**src/rtl/spi_rx_sequencer_if.sv**
```systemverilog
`default_nettype none
// +----------------------------------------------------------------------------+
// | spi_rx_sequencer_if : handshake/bus bundle between the SPI RX sequencer,  |
// | its external shifter and the word consumer.                               |
// | Rev 1.0                                                                    |
// +----------------------------------------------------------------------------+
interface spi_rx_sequencer_if #(
    parameter int BUS_WIDTH   = 8,
    parameter int COUNTER_REG = $clog2(BUS_WIDTH)
);
    logic                   cs_n;
    logic                   sample_tick;
    logic                   shift_en;
    logic [BUS_WIDTH-1:0]   shift_q;
    logic [BUS_WIDTH-1:0]   rx_data;
    logic                   rx_valid;
    logic                   rx_ready;
    logic [COUNTER_REG-1:0] bit_cnt;
    logic                   frame_err;
    logic                   overrun;
    logic                   ovr_clr;

    modport slave (
        input  cs_n, sample_tick, shift_q, rx_ready, ovr_clr,
        output shift_en, rx_data, rx_valid, bit_cnt, frame_err, overrun
    );

    modport master (
        output cs_n, sample_tick, shift_q, rx_ready, ovr_clr,
        input  shift_en, rx_data, rx_valid, bit_cnt, frame_err, overrun
    );
endinterface
`default_nettype wire

```
**src/rtl/spi_rx_sequencer.sv**
```systemverilog
`default_nettype none
// +----------------------------------------------------------------------------+
// | spi_rx_sequencer : bit counter / word loader for an external SPI shifter. |
// | Optional macro SPI_RX_OVERRUN_EN: drop words into a full holding register.|
// | Rev 1.0                                                                    |
// +----------------------------------------------------------------------------+
module spi_rx_sequencer #(
    parameter int BUS_WIDTH   = 8,
    parameter int COUNTER_REG = $clog2(BUS_WIDTH)
) (
    input  wire logic           clk,
    input  wire logic           rst,
    spi_rx_sequencer_if.slave   bus
);

    typedef enum logic [1:0] {
        S_IDLE   = 2'd0,
        S_ACTIVE = 2'd1,
        S_LOAD   = 2'd2
    } state_t;

    localparam logic [COUNTER_REG-1:0] c_LAST_BIT = COUNTER_REG'(BUS_WIDTH - 1);
    localparam logic [COUNTER_REG-1:0] c_ONE      = COUNTER_REG'(1);

    state_t                 r_state;
    state_t                 w_state_nxt;
    logic [COUNTER_REG-1:0] r_bit_cnt;
    logic [COUNTER_REG-1:0] w_bit_cnt_nxt;
    logic [BUS_WIDTH-1:0]   r_rx_data;
    logic                   r_rx_valid;
    logic                   r_frame_err;
    logic                   r_overrun;
    logic                   w_frame_err_nxt;
    logic                   w_shift;
    logic                   w_load;
    logic                   w_drop;

    assign w_shift = bus.sample_tick & ~bus.cs_n;

    always_comb begin
        w_state_nxt     = r_state;
        w_bit_cnt_nxt   = r_bit_cnt;
        w_frame_err_nxt = 1'b0;
        w_load          = 1'b0;
        unique case (r_state)
            S_IDLE: begin
                w_bit_cnt_nxt = '0;
                if (!bus.cs_n) begin
                    w_state_nxt = S_ACTIVE;
                    if (w_shift) w_bit_cnt_nxt = c_ONE;
                end
            end
            S_ACTIVE: begin
                if (bus.cs_n) begin
                    w_state_nxt     = S_IDLE;
                    w_bit_cnt_nxt   = '0;
                    w_frame_err_nxt = (r_bit_cnt != '0);
                end else if (w_shift) begin
                    if (r_bit_cnt == c_LAST_BIT) begin
                        w_bit_cnt_nxt = '0;
                        w_state_nxt   = S_LOAD;
                    end else begin
                        w_bit_cnt_nxt = r_bit_cnt + c_ONE;
                    end
                end
            end
            S_LOAD: begin
                // The shifter already holds the full word; a tick here starts the next one.
                w_load = 1'b1;
                if (bus.cs_n) begin
                    w_state_nxt   = S_IDLE;
                    w_bit_cnt_nxt = '0;
                end else begin
                    w_state_nxt   = S_ACTIVE;
                    w_bit_cnt_nxt = w_shift ? c_ONE : '0;
                end
            end
            default: begin
                w_state_nxt   = S_IDLE;
                w_bit_cnt_nxt = '0;
            end
        endcase
    end

`ifdef SPI_RX_OVERRUN_EN
    assign w_drop = w_load & r_rx_valid & ~bus.rx_ready;
`else
    logic w_unused_ovr_clr;
    assign w_drop           = 1'b0;
    assign w_unused_ovr_clr = bus.ovr_clr;
`endif

    always_ff @(posedge clk or negedge rst) begin
        if (!rst) begin
            r_state     <= S_IDLE;
            r_bit_cnt   <= '0;
            r_frame_err <= 1'b0;
        end else begin
            r_state     <= w_state_nxt;
            r_bit_cnt   <= w_bit_cnt_nxt;
            r_frame_err <= w_frame_err_nxt;
        end
    end

    always_ff @(posedge clk or negedge rst) begin
        if (!rst) begin
            r_rx_data  <= '0;
            r_rx_valid <= 1'b0;
            r_overrun  <= 1'b0;
        end else begin
            // A load in the same cycle as a consume keeps rx_valid high.
            if (w_load && !w_drop) begin
                r_rx_data  <= bus.shift_q;
                r_rx_valid <= 1'b1;
            end else if (!w_load && r_rx_valid && bus.rx_ready) begin
                r_rx_valid <= 1'b0;
            end
`ifdef SPI_RX_OVERRUN_EN
            if (w_drop) begin
                r_overrun <= 1'b1;
            end else if (bus.ovr_clr) begin
                r_overrun <= 1'b0;
            end
`else
            r_overrun <= 1'b0;
`endif
        end
    end

    assign bus.shift_en  = w_shift;
    assign bus.rx_data   = r_rx_data;
    assign bus.rx_valid  = r_rx_valid;
    assign bus.bit_cnt   = r_bit_cnt;
    assign bus.frame_err = r_frame_err;
    assign bus.overrun   = r_overrun;

endmodule
`default_nettype wire

```
**src/flat_wrapper.sv**
```systemverilog
// flat-port wrapper written by rule: the top's interface ports become plain ports
module spi_rx_sequencer_flat 
#(
    parameter int BUS_WIDTH   = 8,
    parameter int COUNTER_REG = $clog2(BUS_WIDTH)
)
  (clk, rst, bus_cs_n, bus_sample_tick, bus_shift_q, bus_rx_ready, bus_ovr_clr, bus_shift_en, bus_rx_data, bus_rx_valid, bus_bit_cnt, bus_frame_err, bus_overrun);
  spi_rx_sequencer_if #(.BUS_WIDTH(BUS_WIDTH), .COUNTER_REG(COUNTER_REG)) bus_i ();
  input  wire logic clk;
  input  wire logic rst;
  input wire logic [$bits(bus_i.cs_n)-1:0] bus_cs_n;
  input wire logic [$bits(bus_i.sample_tick)-1:0] bus_sample_tick;
  input wire logic [$bits(bus_i.shift_q)-1:0] bus_shift_q;
  input wire logic [$bits(bus_i.rx_ready)-1:0] bus_rx_ready;
  input wire logic [$bits(bus_i.ovr_clr)-1:0] bus_ovr_clr;
  output wire logic [$bits(bus_i.shift_en)-1:0] bus_shift_en;
  output wire logic [$bits(bus_i.rx_data)-1:0] bus_rx_data;
  output wire logic [$bits(bus_i.rx_valid)-1:0] bus_rx_valid;
  output wire logic [$bits(bus_i.bit_cnt)-1:0] bus_bit_cnt;
  output wire logic [$bits(bus_i.frame_err)-1:0] bus_frame_err;
  output wire logic [$bits(bus_i.overrun)-1:0] bus_overrun;
  assign bus_i.cs_n = bus_cs_n;
  assign bus_i.sample_tick = bus_sample_tick;
  assign bus_i.shift_q = bus_shift_q;
  assign bus_i.rx_ready = bus_rx_ready;
  assign bus_i.ovr_clr = bus_ovr_clr;
  assign bus_shift_en = bus_i.shift_en;
  assign bus_rx_data = bus_i.rx_data;
  assign bus_rx_valid = bus_i.rx_valid;
  assign bus_bit_cnt = bus_i.bit_cnt;
  assign bus_frame_err = bus_i.frame_err;
  assign bus_overrun = bus_i.overrun;
  spi_rx_sequencer #(.BUS_WIDTH(BUS_WIDTH), .COUNTER_REG(COUNTER_REG)) u_core (.clk(clk), .rst(rst), .bus(bus_i));
endmodule
```
**config.mk**
```make
export PLATFORM = asap7
export DESIGN_NAME = spi_rx_sequencer_flat
export DESIGN_NICKNAME = d
export VERILOG_FILES = /design/src/rtl/spi_rx_sequencer_if.sv /design/src/rtl/spi_rx_sequencer.sv /design/src/flat_wrapper.sv
export SDC_FILE = /design/constraint.sdc
export NUM_CORES = 1
export LEC_CHECK = 0
export ABC_AREA = 1
export BUFFER_PORTS_ARGS = -buffer_cell BUFx2_ASAP7_75t_R
export CORE_MARGIN = 1.2
export CORE_UTILIZATION = 30
export CORNER = TC
export DETAILED_ROUTE_END_ITERATION = 12
export GPL_ROUTABILITY_DRIVEN = 0
export PLACE_DENSITY = 0.51
export SLEW_MARGIN = 40
export SYNTH_ARGS = -nofsm -noshare
export SYNTH_HDL_FRONTEND = slang
export SYNTH_SLANG_ARGS = --single-unit
export TNS_END_PERCENT = 5
```
**constraint.sdc**
```tcl
# times in ps, capacitances in fF
create_clock -name clk -period 200 [get_ports clk]
set_input_delay 40 -clock clk [delete_from_list [all_inputs] [get_ports clk]]
set_output_delay 40 -clock clk [all_outputs]
set_load 3 [all_outputs]
```
After elaboration in Yosys (flattened, before gate mapping)
Index checks and enable logic that the tools add are counted.
Widths: inputs -> output; s select.
{ "word_totals": {"romBits": 0, "out_inout_bits": 15, "input_bits": 14, "word_cells": 39, "ff_bits": 15, "latch_bits": 0, "mem_count": 0, "mem_bits_rw": 0} }
{ "op_classes": {"n_mul": 0, "n_bitwise": 2, "n_shift": 0, "div": 0, "reduce_logical": 8, "eq_ne": 6, "addsub": 1, "magnitude_cmp": 0, "mux": 17} }
{ "op_table": {"columns": ["cell", "n"], "rows": [
  ["$mux 3", 4],
  ["$mux 2", 4],
  ["$mux 1", 7],
  ["$ne 3x2->1 const B", 2],
  ["$pmux 2 s3", 1],
  ["$pmux 3 s2", 1],
  ["$add 3x1->3 const B", 1],
  ["$eq 3x3->1 const B", 1],
  ["$reduce_and 3->1", 1],
  ["$reduce_bool 3->1", 1],
  ["$eq 2x1->1 const B", 1],
  ["$eq 2x2->1 const B", 1],
  ["$logic_and 1x1->1", 2],
  ["$logic_not 2->1", 1],
  ["$ne 2x2->1 const B", 1],
  ["$reduce_bool 2->1", 1],
  ["$reduce_or 2->1", 1],
  ["$and 1x1->1", 1],
  ["$logic_not 1->1", 1],
  ["$not 1->1", 1]
]} }

Longest topological paths before layout
Gate-level depths: netlist of run 1.
{ "logic_depth": {"ltp_word": 7, "ltp_mapped": 5, "depth_no_buf": 5} }

Worst setup path after synthesis of run 1
OpenSTA, ideal clock, no wires.
{ "synth_timing": {"path_kind": "flip-flop to flip-flop", "start": "register u_core.r_state[0]", "end": "register u_core.r_rx_data[7] (netlist: u_core.bus.rx_data[7])", "setup_time_ps": 18.7, "required_time_ps": 181.3, "setup_slack_ps": 11.6, "synth_period_minus_slack_ps": 188.4, "path_stages_with_launch": 6, "n_path_buf": 1, "arrival_time_ps": 169.7, "cell_sequence": "DFFASRHQNx1 INVx3 NOR2x2 BUFx12f NOR2x2 AO21x2"} }
{ "synth_via": {"elab_chain_len": 2} }
{ "synth_rtl": {"columns": ["element", "line", "source"], "rows": [
  ["start, declared", "spi_rx_sequencer.sv:25", "state_t r_state;"],
  ["start signal, assigned", "spi_rx_sequencer.sv:99", "r_state <= w_state_nxt;"],
  ["$eq 2x2->1", "spi_rx_sequencer.sv:45", "unique case (r_state)"],
  ["$mux 1", "spi_rx_sequencer.sv:45", null],
  ["end signal, assigned", "spi_rx_sequencer.sv:113", "r_rx_data <= bus.shift_q;"],
  ["end, declared", "spi_rx_sequencer.sv:29", "logic [BUS_WIDTH-1:0] r_rx_data;"]
]} }
Every way passes these cells.
A chain may end at the register's enable or synchronous reset.

Worst setup path in the final report of run 1
{ "layout_timing": {"start": "register u_core.r_bit_cnt[1] (netlist: u_core.bus.bit_cnt[1])", "end": "output port bus_bit_cnt[1]"} }
{ "layout_lines": {"columns": ["element", "line", "source"], "rows": [
  ["start, declared", "spi_rx_sequencer.sv:27", "logic [COUNTER_REG-1:0] r_bit_cnt;"],
  ["start signal, assigned", "spi_rx_sequencer.sv:100", "r_bit_cnt <= w_bit_cnt_nxt;"],
  ["end, declared", "flat_wrapper.sv:19", "output wire logic [$bits(bus_i.bit_cnt)-1:0] bus_bit_cnt;"]
]} }
No word-level cell between the ends.

==> flow_metrics.tcl, run 1 <==
set metrics [dict create \
    cap_violations 0 \
    cp-end-kind "output port" \
    detailroute.via_count 720 \
    synth_top_area_cell "DFFASRHQNx1" \
    n_antenna_cell 0 \
    ios 29 \
    cts_buffers 3 \
    grt_overflow 0 \
    syn_area_um2 10.8 \
    ff_latch_area_um2 5.69 \
    critPathLaunchType "register" \
    port_buffers 26 \
    start_util_pct 32.2 \
    die_h_um 8.41 \
    crit_family "flip-flops" \
    crit_chain "INVx1 -> BUFx3" \
    synthesis.instances 77 \
    synth_seq_area_share_pct 52.4 \
    clkSlewWorstSetupHoldPaths_ps 27 \
    via_per_inst 4.36 \
    clockBufferDepth 2 \
    dr_wl_m4_um 16 \
    mostFrequentLayoutCells "BUFx2, INVx1, NOR2x1" \
    hp-class "in2async" \
    tightest_slew_ps 81.4 \
    critPathSlowestCell "DFFASRHQNx1" \
    nFillCells 195 \
    timing.final.ws_setup_ps -8.01 \
    h-tree-depth 1 \
    dr.pass1.iters 2 \
    irDropWorstVdd_v 0.00202 \
    setup_viol 2 \
    nets 138 \
    drtIter0Drc 10 \
    clk_root_buffer_cell "BUFx2" \
    yosysWarnings 1 \
    max-slew-margin-rel_pct 74.6 \
    cts_tree "built" \
    yosysTopAreaCellShare_pct 52.4 \
    fin_crit_sh_pct 104 \
    p_leak_uw 0.0103 \
    fmax_mhz 4810 \
    path_max_fanout 4 \
    crit_type "reg2out" \
    wl_m2_um 67 \
    finalNonFillerCells 165 \
    grt_first_pass_wirelength_um 320 \
    wl_per_cell_um 1.15 \
    rsz0062_at_grt "true" \
    core_um2 33.7 \
    slowest_delay_ps 78 \
    multi_input_area_um2 3.86 \
    dp_hpwl_um 151 \
    dp_slack_ps 20.5 \
    cp_data_arrival_time_ps 168 \
    clk_latency_ps 43 \
    min_period_ps 208 \
    fin_tns_setup_ps -8.66 \
    place_inst 158 \
    area_growth_pct 37.6 \
    crit_buf_inv 2 \
    timing.hold.ws_ps 13.5 \
    status "finished with violations" \
    slew_violations 0 \
    mostFrequentLayoutCell "BUFx2" \
    grt_max_degree 18 \
    grt_usage_pct 3.72 \
    power.density_mw_per_mm2 9040 \
    drive_above_1_share_pct 32.5 \
    violations "setup timing" \
    drc_errors 0 \
    cts.sinks 15 \
    wl_um 190 \
    grt_pass1_vias 787 \
    route.m3.wl_um 86 \
    synth.ff_latch_count 15 \
    post-route-util_pct 44.3 \
    crit_required_ps 160 \
    hold_viol 0 \
    synth_cell_types 17 \
    synth_area_per_cell_um2 0.141 \
    die_area_um2 70.8 \
    route.antenna.remaining_nets 0 \
    dieWidth_um 8.41 \
    row_count 21 \
    finalClockSkew_ps 3.37 \
    synthTopCellsByArea "DFFASRHQNx1, NOR2x1, AO21x1" \
]
## worst register-to-register path: stages (launching register included)
cell and delay, ps:
DFFASRHQNx1 72, INVx3 14, NOR2x2 34, NOR2x1 23, AO21x1 19
## path summary, 6_finish.rpt
path	startpoint	endpoint	slack, ps	depth (start not counted)
worst min register to register	u_core.bus.rx_valid	u_core.bus.rx_valid	69	2
max in group asynchronous	rst	u_core.bus.rx_data[2]	165	2
worst max register to register	u_core.r_state[0]	u_core.bus.rx_data[3]	22	4
min in group clk	bus_shift_q[0]	u_core.bus.rx_data[0]	14	2
worst max-delay path	u_core.bus.bit_cnt[1]	bus_bit_cnt[1]	-8	2
worst min-delay path	rst	u_core.bus.rx_data[0]	13	2
## power breakdown
group / internal (µW) / switching, µW
clock: 20.4 / 27.9
combinational: 13.2 / 17.9
sequential: 53.7 / 1.84
total: 87.2 / 47.7
## metal layers
layer / track usage, % / vias to the layer above / share of wire (%)
M2: 6.85 / 370 / 35
M4: 1.79 / 19 / 8.4
M3: 6.79 / 33 / 45
M1: - / 298 / -
M5: 3.17 / 0 / 10
M7: 0 / - / 0
M6: 0 / 0 / 0
## what timing repair did
action                                 4_1_cts  5_1_grt
resized for setup                            2        2
hold buffers                                 1        0
setup endpoints to repair                    3        4
pin swaps                                    0        0
endpoints found under the hold margin       15        0
setup buffers                                1        1
## registers in the layout (all words and copies together) (netlist names)
| signal | flops |
|---|---|
| u_core.bus.bit_cnt | 3 |
| u_core.bus.frame_err | 1 |
| u_core.bus.rx_data | 8 |
| u_core.bus.rx_valid | 1 |
| u_core.r_state | 2 |
## through the flow
stage	instance area [µm²]	power, µW
after detailed placement	14.3	86.3
after floorplan	11.5	75.7
after global routing	14.9	141
final	14.9	135
after global placement	14.3	86.1
after CTS	14.8	136
## area by class of cell
cell class	instances	area share (%)
Clock buffer	4	1.95
Inverter	19	5.86
Multi-Input combinational cell	39	25.9
Sequential cell	15	38.1
Tap cell	42	8.20
Tie cell	16	4.69
Timing Repair Buffer	30	15.3
## synth_stat cells
cell,instances
XNOR2x2,1
INVx2,1
NOR3x1,3
AND3x1,1
NOR2x2,2
BUFx2,1
TIELOx1,1
AO21x2,1
DFFASRHQNx1,15
TIEHIx1,1
BUFx12f,1
INVx3,1
NOR2x1,16
AO21x1,9
AOI21x1,1
NAND2x1,5
INVx1,17
## cells by family after synthesis
group / Yosys count / synth area share (%)
flip-flops: 15 / 52.4
buffers and inverters: 21 / 11.2
AO/OA/AOI/OAI: 11 / 9.27
AND/OR/NAND/NOR: 27 / 24.9
XOR/XNOR: 1 / 1.48
other: 2 / 0.806
Note: power is estimated with default switching activity, not from simulation.
==> inputs of run 2 (changes only) <==
CORE_UTILIZATION = 49   (was 30)
PLACE_DENSITY = 0.76   (was 0.51)
==> flow_metrics.tcl, run 2 (synthesis results as in run 1) <==
set metrics [dict create \
    status "finished clean" \
    timing.hold.ws_ps 10.3 \
    fin_crit_sh_pct 97.7 \
    drtIter0Drc 37 \
    fmax_mhz 5120 \
    max-slew-margin-rel_pct 75.3 \
    setup_viol 0 \
    nets 139 \
    grt_max_degree 18 \
    start_util_pct 54.1 \
    hold_viol 0 \
    rsz0062_at_grt "true" \
    row_count 16 \
    cp_data_arrival_time_ps 155 \
    critPathSlowestCell "DFFASRHQNx1" \
    cp-end-kind "output port" \
    n_antenna_cell 0 \
    slew_violations 0 \
    slowest_delay_ps 73 \
    p_leak_uw 0.0110 \
    core_um2 20.1 \
    hp-class "in2async" \
    via_per_inst 4.72 \
    grt_pass1_vias 742 \
    finalNonFillerCells 156 \
    nFillCells 105 \
    cap_violations 0 \
    port_buffers 26 \
    grt_usage_pct 4.86 \
    area_growth_pct 37.6 \
    timing.final.ws_setup_ps 4.57 \
    h-tree-depth 1 \
    largest_register_ffs 8 \
    crit_family "flip-flops" \
    mostFrequentLayoutCell "BUFx2" \
    irDropWorstVdd_v 0.00447 \
    power.density_mw_per_mm2 10200 \
    path_max_fanout 3 \
    place_inst 148 \
    mostFrequentLayoutCells "BUFx2, INVx1, NOR2x1" \
    finalClockSkew_ps 3.29 \
    crit_required_ps 160 \
    ios 29 \
    die_area_um2 50.5 \
    dp_hpwl_um 147 \
    wl_per_cell_um 1.19 \
    cp.depth 2 \
    clk_latency_ps 43 \
    clkSlewWorstSetupHoldPaths_ps 29 \
    grt_overflow 0 \
    min_period_ps 195 \
    clk_root_buffer_cell "BUFx2" \
    clockBufferDepth 2 \
    crit_type "reg2out" \
    drc_errors 0 \
    dr.pass1.iters 2 \
    grt_first_pass_wirelength_um 310 \
    critPathLaunchType "register" \
    dp_slack_ps 23.2 \
    rrSetupSlack_ps 23 \
    cts_buffers 3 \
    crit_buf_inv 2 \
    cts_tree "built" \
    ff2ff_path_depth 4 \
    detailroute.via_count 736 \
    cts.sinks 15 \
    crit_chain "INVx2 -> BUFx6f" \
    die_h_um 7.11 \
    tightest_slew_ps 79.0 \
    wl_um 186 \
    drive_above_1_share_pct 33.9 \
    route.antenna.remaining_nets 0 \
    dieWidth_um 7.11 \
]
-- run 2: worst paths after layout --
path                                       start                    end
setup / recovery           u_core.bus.bit_cnt[1]         bus_bit_cnt[1]
hold / removal                               rst  u_core.bus.rx_data[7]
setup reg to reg               u_core.r_state[0]  u_core.bus.bit_cnt[1]
hold reg to reg              u_core.bus.rx_valid    u_core.bus.rx_valid
max in group asynchronous                    rst  u_core.bus.rx_data[3]
min in group clk                  bus_shift_q[4]  u_core.bus.rx_data[4]
-- run 2: metrics by stage --
stage / setup TNS (ps) / total power, µW / cell area, µm² / util [%]
floorplan: 0 / 75.7 / 11.5 / -
global placement: 0 / 85.8 / 14.0 / 70.0
detailed placement: 0 / 86.1 / 14.0 / 70.0
CTS: -13.2 / 152 / 14.7 / 73.0
global route: -2.45 / 157 / 14.9 / 74.4
finish: 0 / 153 / 14.9 / 74.4
-- run 2: layout make-up --
type                       count  area, µm²  area share [%]
clock buffer                   4      0.423            2.83
inverter                      19      0.889            5.96
multi-input combinational     39       3.86            25.9
sequential                    15       5.69            38.1
tap                           32      0.933            6.25
tie                           16      0.700            4.69
timing repair buffer          31       2.43            16.3
-- run 2: layer usage --
metal / part of all wire [%] / vias to the layer above / wire (µm) / GRT usage (%)
M7: 0 / - / 0 / 0
M6: 0 / 0 / 0 / 0
M5: 8.1 / 0 / 15 / 3.08
M4: 8.1 / 18 / 15 / 2.17
M3: 46 / 43 / 85 / 8.81
M2: 37 / 375 / 69 / 9.99
M1: - / 300 / - / -
-- run 2: power by group --
part	total (µW)	internal (µW)	leakage, µW	switching, µW
logic	31.4	13.4	0.00836	18.0
clock network	65.7	36.3	0.000512	29.4
registers	55.5	53.6	0.00216	1.83
total	153	103	0.0110	49.2
-- run 2: timing repair --
item / CTS / global route
hold buffers: 1 / 0
setup endpoints to repair: 3 / 4
setup buffers: 1 / 2
endpoints found under the hold margin: 15 / 0
gates resized for setup: 2 / 4
==> inputs of run 3 (changes only) <==
BUFFER_PORTS_ARGS = -buffer_cell BUFx4_ASAP7_75t_R   (was -buffer_cell BUFx2_ASAP7_75t_R)
==> flow_metrics.tcl, run 3 (synthesis results as in run 1) <==
set metrics [dict create \
    status "finished clean" \
    clockBufferDepth 2 \
    irDropWorstVdd_v 0.00373 \
    slowest_delay_ps 75 \
    route.m3.wl_um 92 \
    power.density_mw_per_mm2 8940 \
    die_area_um2 50.5 \
    clk_root_buffer_cell "BUFx2" \
    n_antenna_cell 0 \
    slew_violations 0 \
    crit_chain "INVx2 -> BUFx6f" \
    cap_violations 0 \
    cts_buffers 3 \
    h-tree-depth 1 \
    ff2ff_path_depth 4 \
    start_util_pct 54.1 \
    row_count 16 \
    drive_above_1_share_pct 35.5 \
    finalClockSkew_ps 2.59 \
    cp_data_arrival_time_ps 156 \
    wl_um 193 \
    hold_viol 0 \
    total_power_uw 139 \
    clkSlewWorstSetupHoldPaths_ps 27 \
    setup_viol 0 \
    detailroute.via_count 746 \
    drtIter0Drc 25 \
    crit_type "reg2out" \
    hp-class "in2async" \
    min_period_ps 196 \
    clk_latency_ps 42 \
    finalInstanceArea_um2 15.5 \
    ff_latch_area_um2 5.69 \
    crit_path_start "u_core.bus.bit_cnt[2]" \
    grt_usage_pct 5.15 \
    nFillCells 113 \
    mostFrequentLayoutCell "BUFx4" \
    critPathLaunchType "register" \
    multi_input_area_um2 3.86 \
    dpl_cell_area_um2 14.8 \
    route.antenna.remaining_nets 0 \
    timing.hold.ws_ps 10.7 \
    max-slew-margin-rel_pct 75.6 \
    critPathSlowestCell "DFFASRHQNx1" \
    dr_wl_m4_um 14 \
    ios 29 \
    path_max_fanout 3 \
    p_leak_uw 0.0125 \
    nets 139 \
    cts_tree "built" \
    grt_max_degree 18 \
    mostFrequentLayoutCells "BUFx4, NOR2x1, DFFASRHQNx1, TIEHIx1, INVx1" \
    port_buffers 26 \
    r2r_start "u_core.r_state[0]" \
    crit_required_ps 160 \
    tightest_slew_ps 78.1 \
    fin_tns_setup_ps 0 \
    fin_crit_sh_pct 98.2 \
    wl_m2_um 69 \
    dr.pass1.iters 2 \
    dp_hpwl_um 149 \
    largest_register_ffs 8 \
    area_growth_pct 43.1 \
    fmax_mhz 5090 \
    drc_errors 0 \
    grt_pass1_vias 760 \
    cts.sinks 15 \
    dieWidth_um 7.11 \
    die_h_um 7.11 \
    cp-end-kind "output port" \
    grt_overflow 0 \
    grt_first_pass_wirelength_um 325 \
    wl_per_cell_um 1.24 \
    rsz0062_at_grt "true" \
    via_per_inst 4.78 \
    core_um2 20.1 \
]
## run 3: area by class of cell
class                   instances  area share [%]
clock buffers                   4            1.88
well taps                      32            6.01
tie cells                      16            4.51
inverters                      19            5.92
multi-input cells              39            24.9
repair buffers                 31            20.2
flip-flops and latches         15            36.6
## run 3: through the flow
| stage | util, % | instances | setup slack (ps) |
|---|---|---|---|
| floorplan | - | 91 | 11.6 |
| global placement | 73.8 | 148 | 25.4 |
| detailed placement | 73.8 | 148 | 22.7 |
| CTS | 76.7 | 155 | 0.738 |
| global route | 77.4 | 156 | -2.10 |
| finish | 77.4 | 156 | 3.55 |
## run 3: routing by layer
metal  GRT usage [%]  vias to the layer above  share of wire, %
M1                 -                      300                 -
M2              10.2                      386                36
M3              9.32                       40                48
M4              2.33                       20               7.3
M5              3.68                        0               8.3
M6                 0                        0                 0
M7                 0                        -                 0
## run 3: what timing repair did
action / CTS / global route
setup buffers: 2 / 1
gates resized for setup: 3 / 3
hold buffers: 1 / 0
endpoints found under the setup margin: 3 / 4
cloned: 0 / 0
endpoints found under the hold margin: 15 / 0
## run 3: final timing paths
kind,to,slack [ps]
worst min register to register,u_core.bus.rx_valid,70
max in group asynchronous,u_core.bus.bit_cnt[0],173
min in group clk,u_core.bus.rx_data[3],21
worst max-delay path,bus_bit_cnt[2],4
worst min-delay path,u_core.bus.rx_data[7],11
worst max register to register,u_core.bus.rx_data[6],22
## run 3: power by group
| part | internal [µW] | switching [µW] | total (µW) |
|---|---|---|---|
| sequential | 53.7 | 1.94 | 55.6 |
| clock | 20.4 | 28.0 | 48.3 |
| combinational | 16.3 | 18.6 | 34.9 |
| total | 90.4 | 48.5 | 139 |
## run 3: worst max-delay path, delay by kind of cell, from the launching register on
| family | cells | cell delay [ps] |
|---|---|---|
| buffers and inverters | 2 | 38 |
| DFF | 1 | 75 |
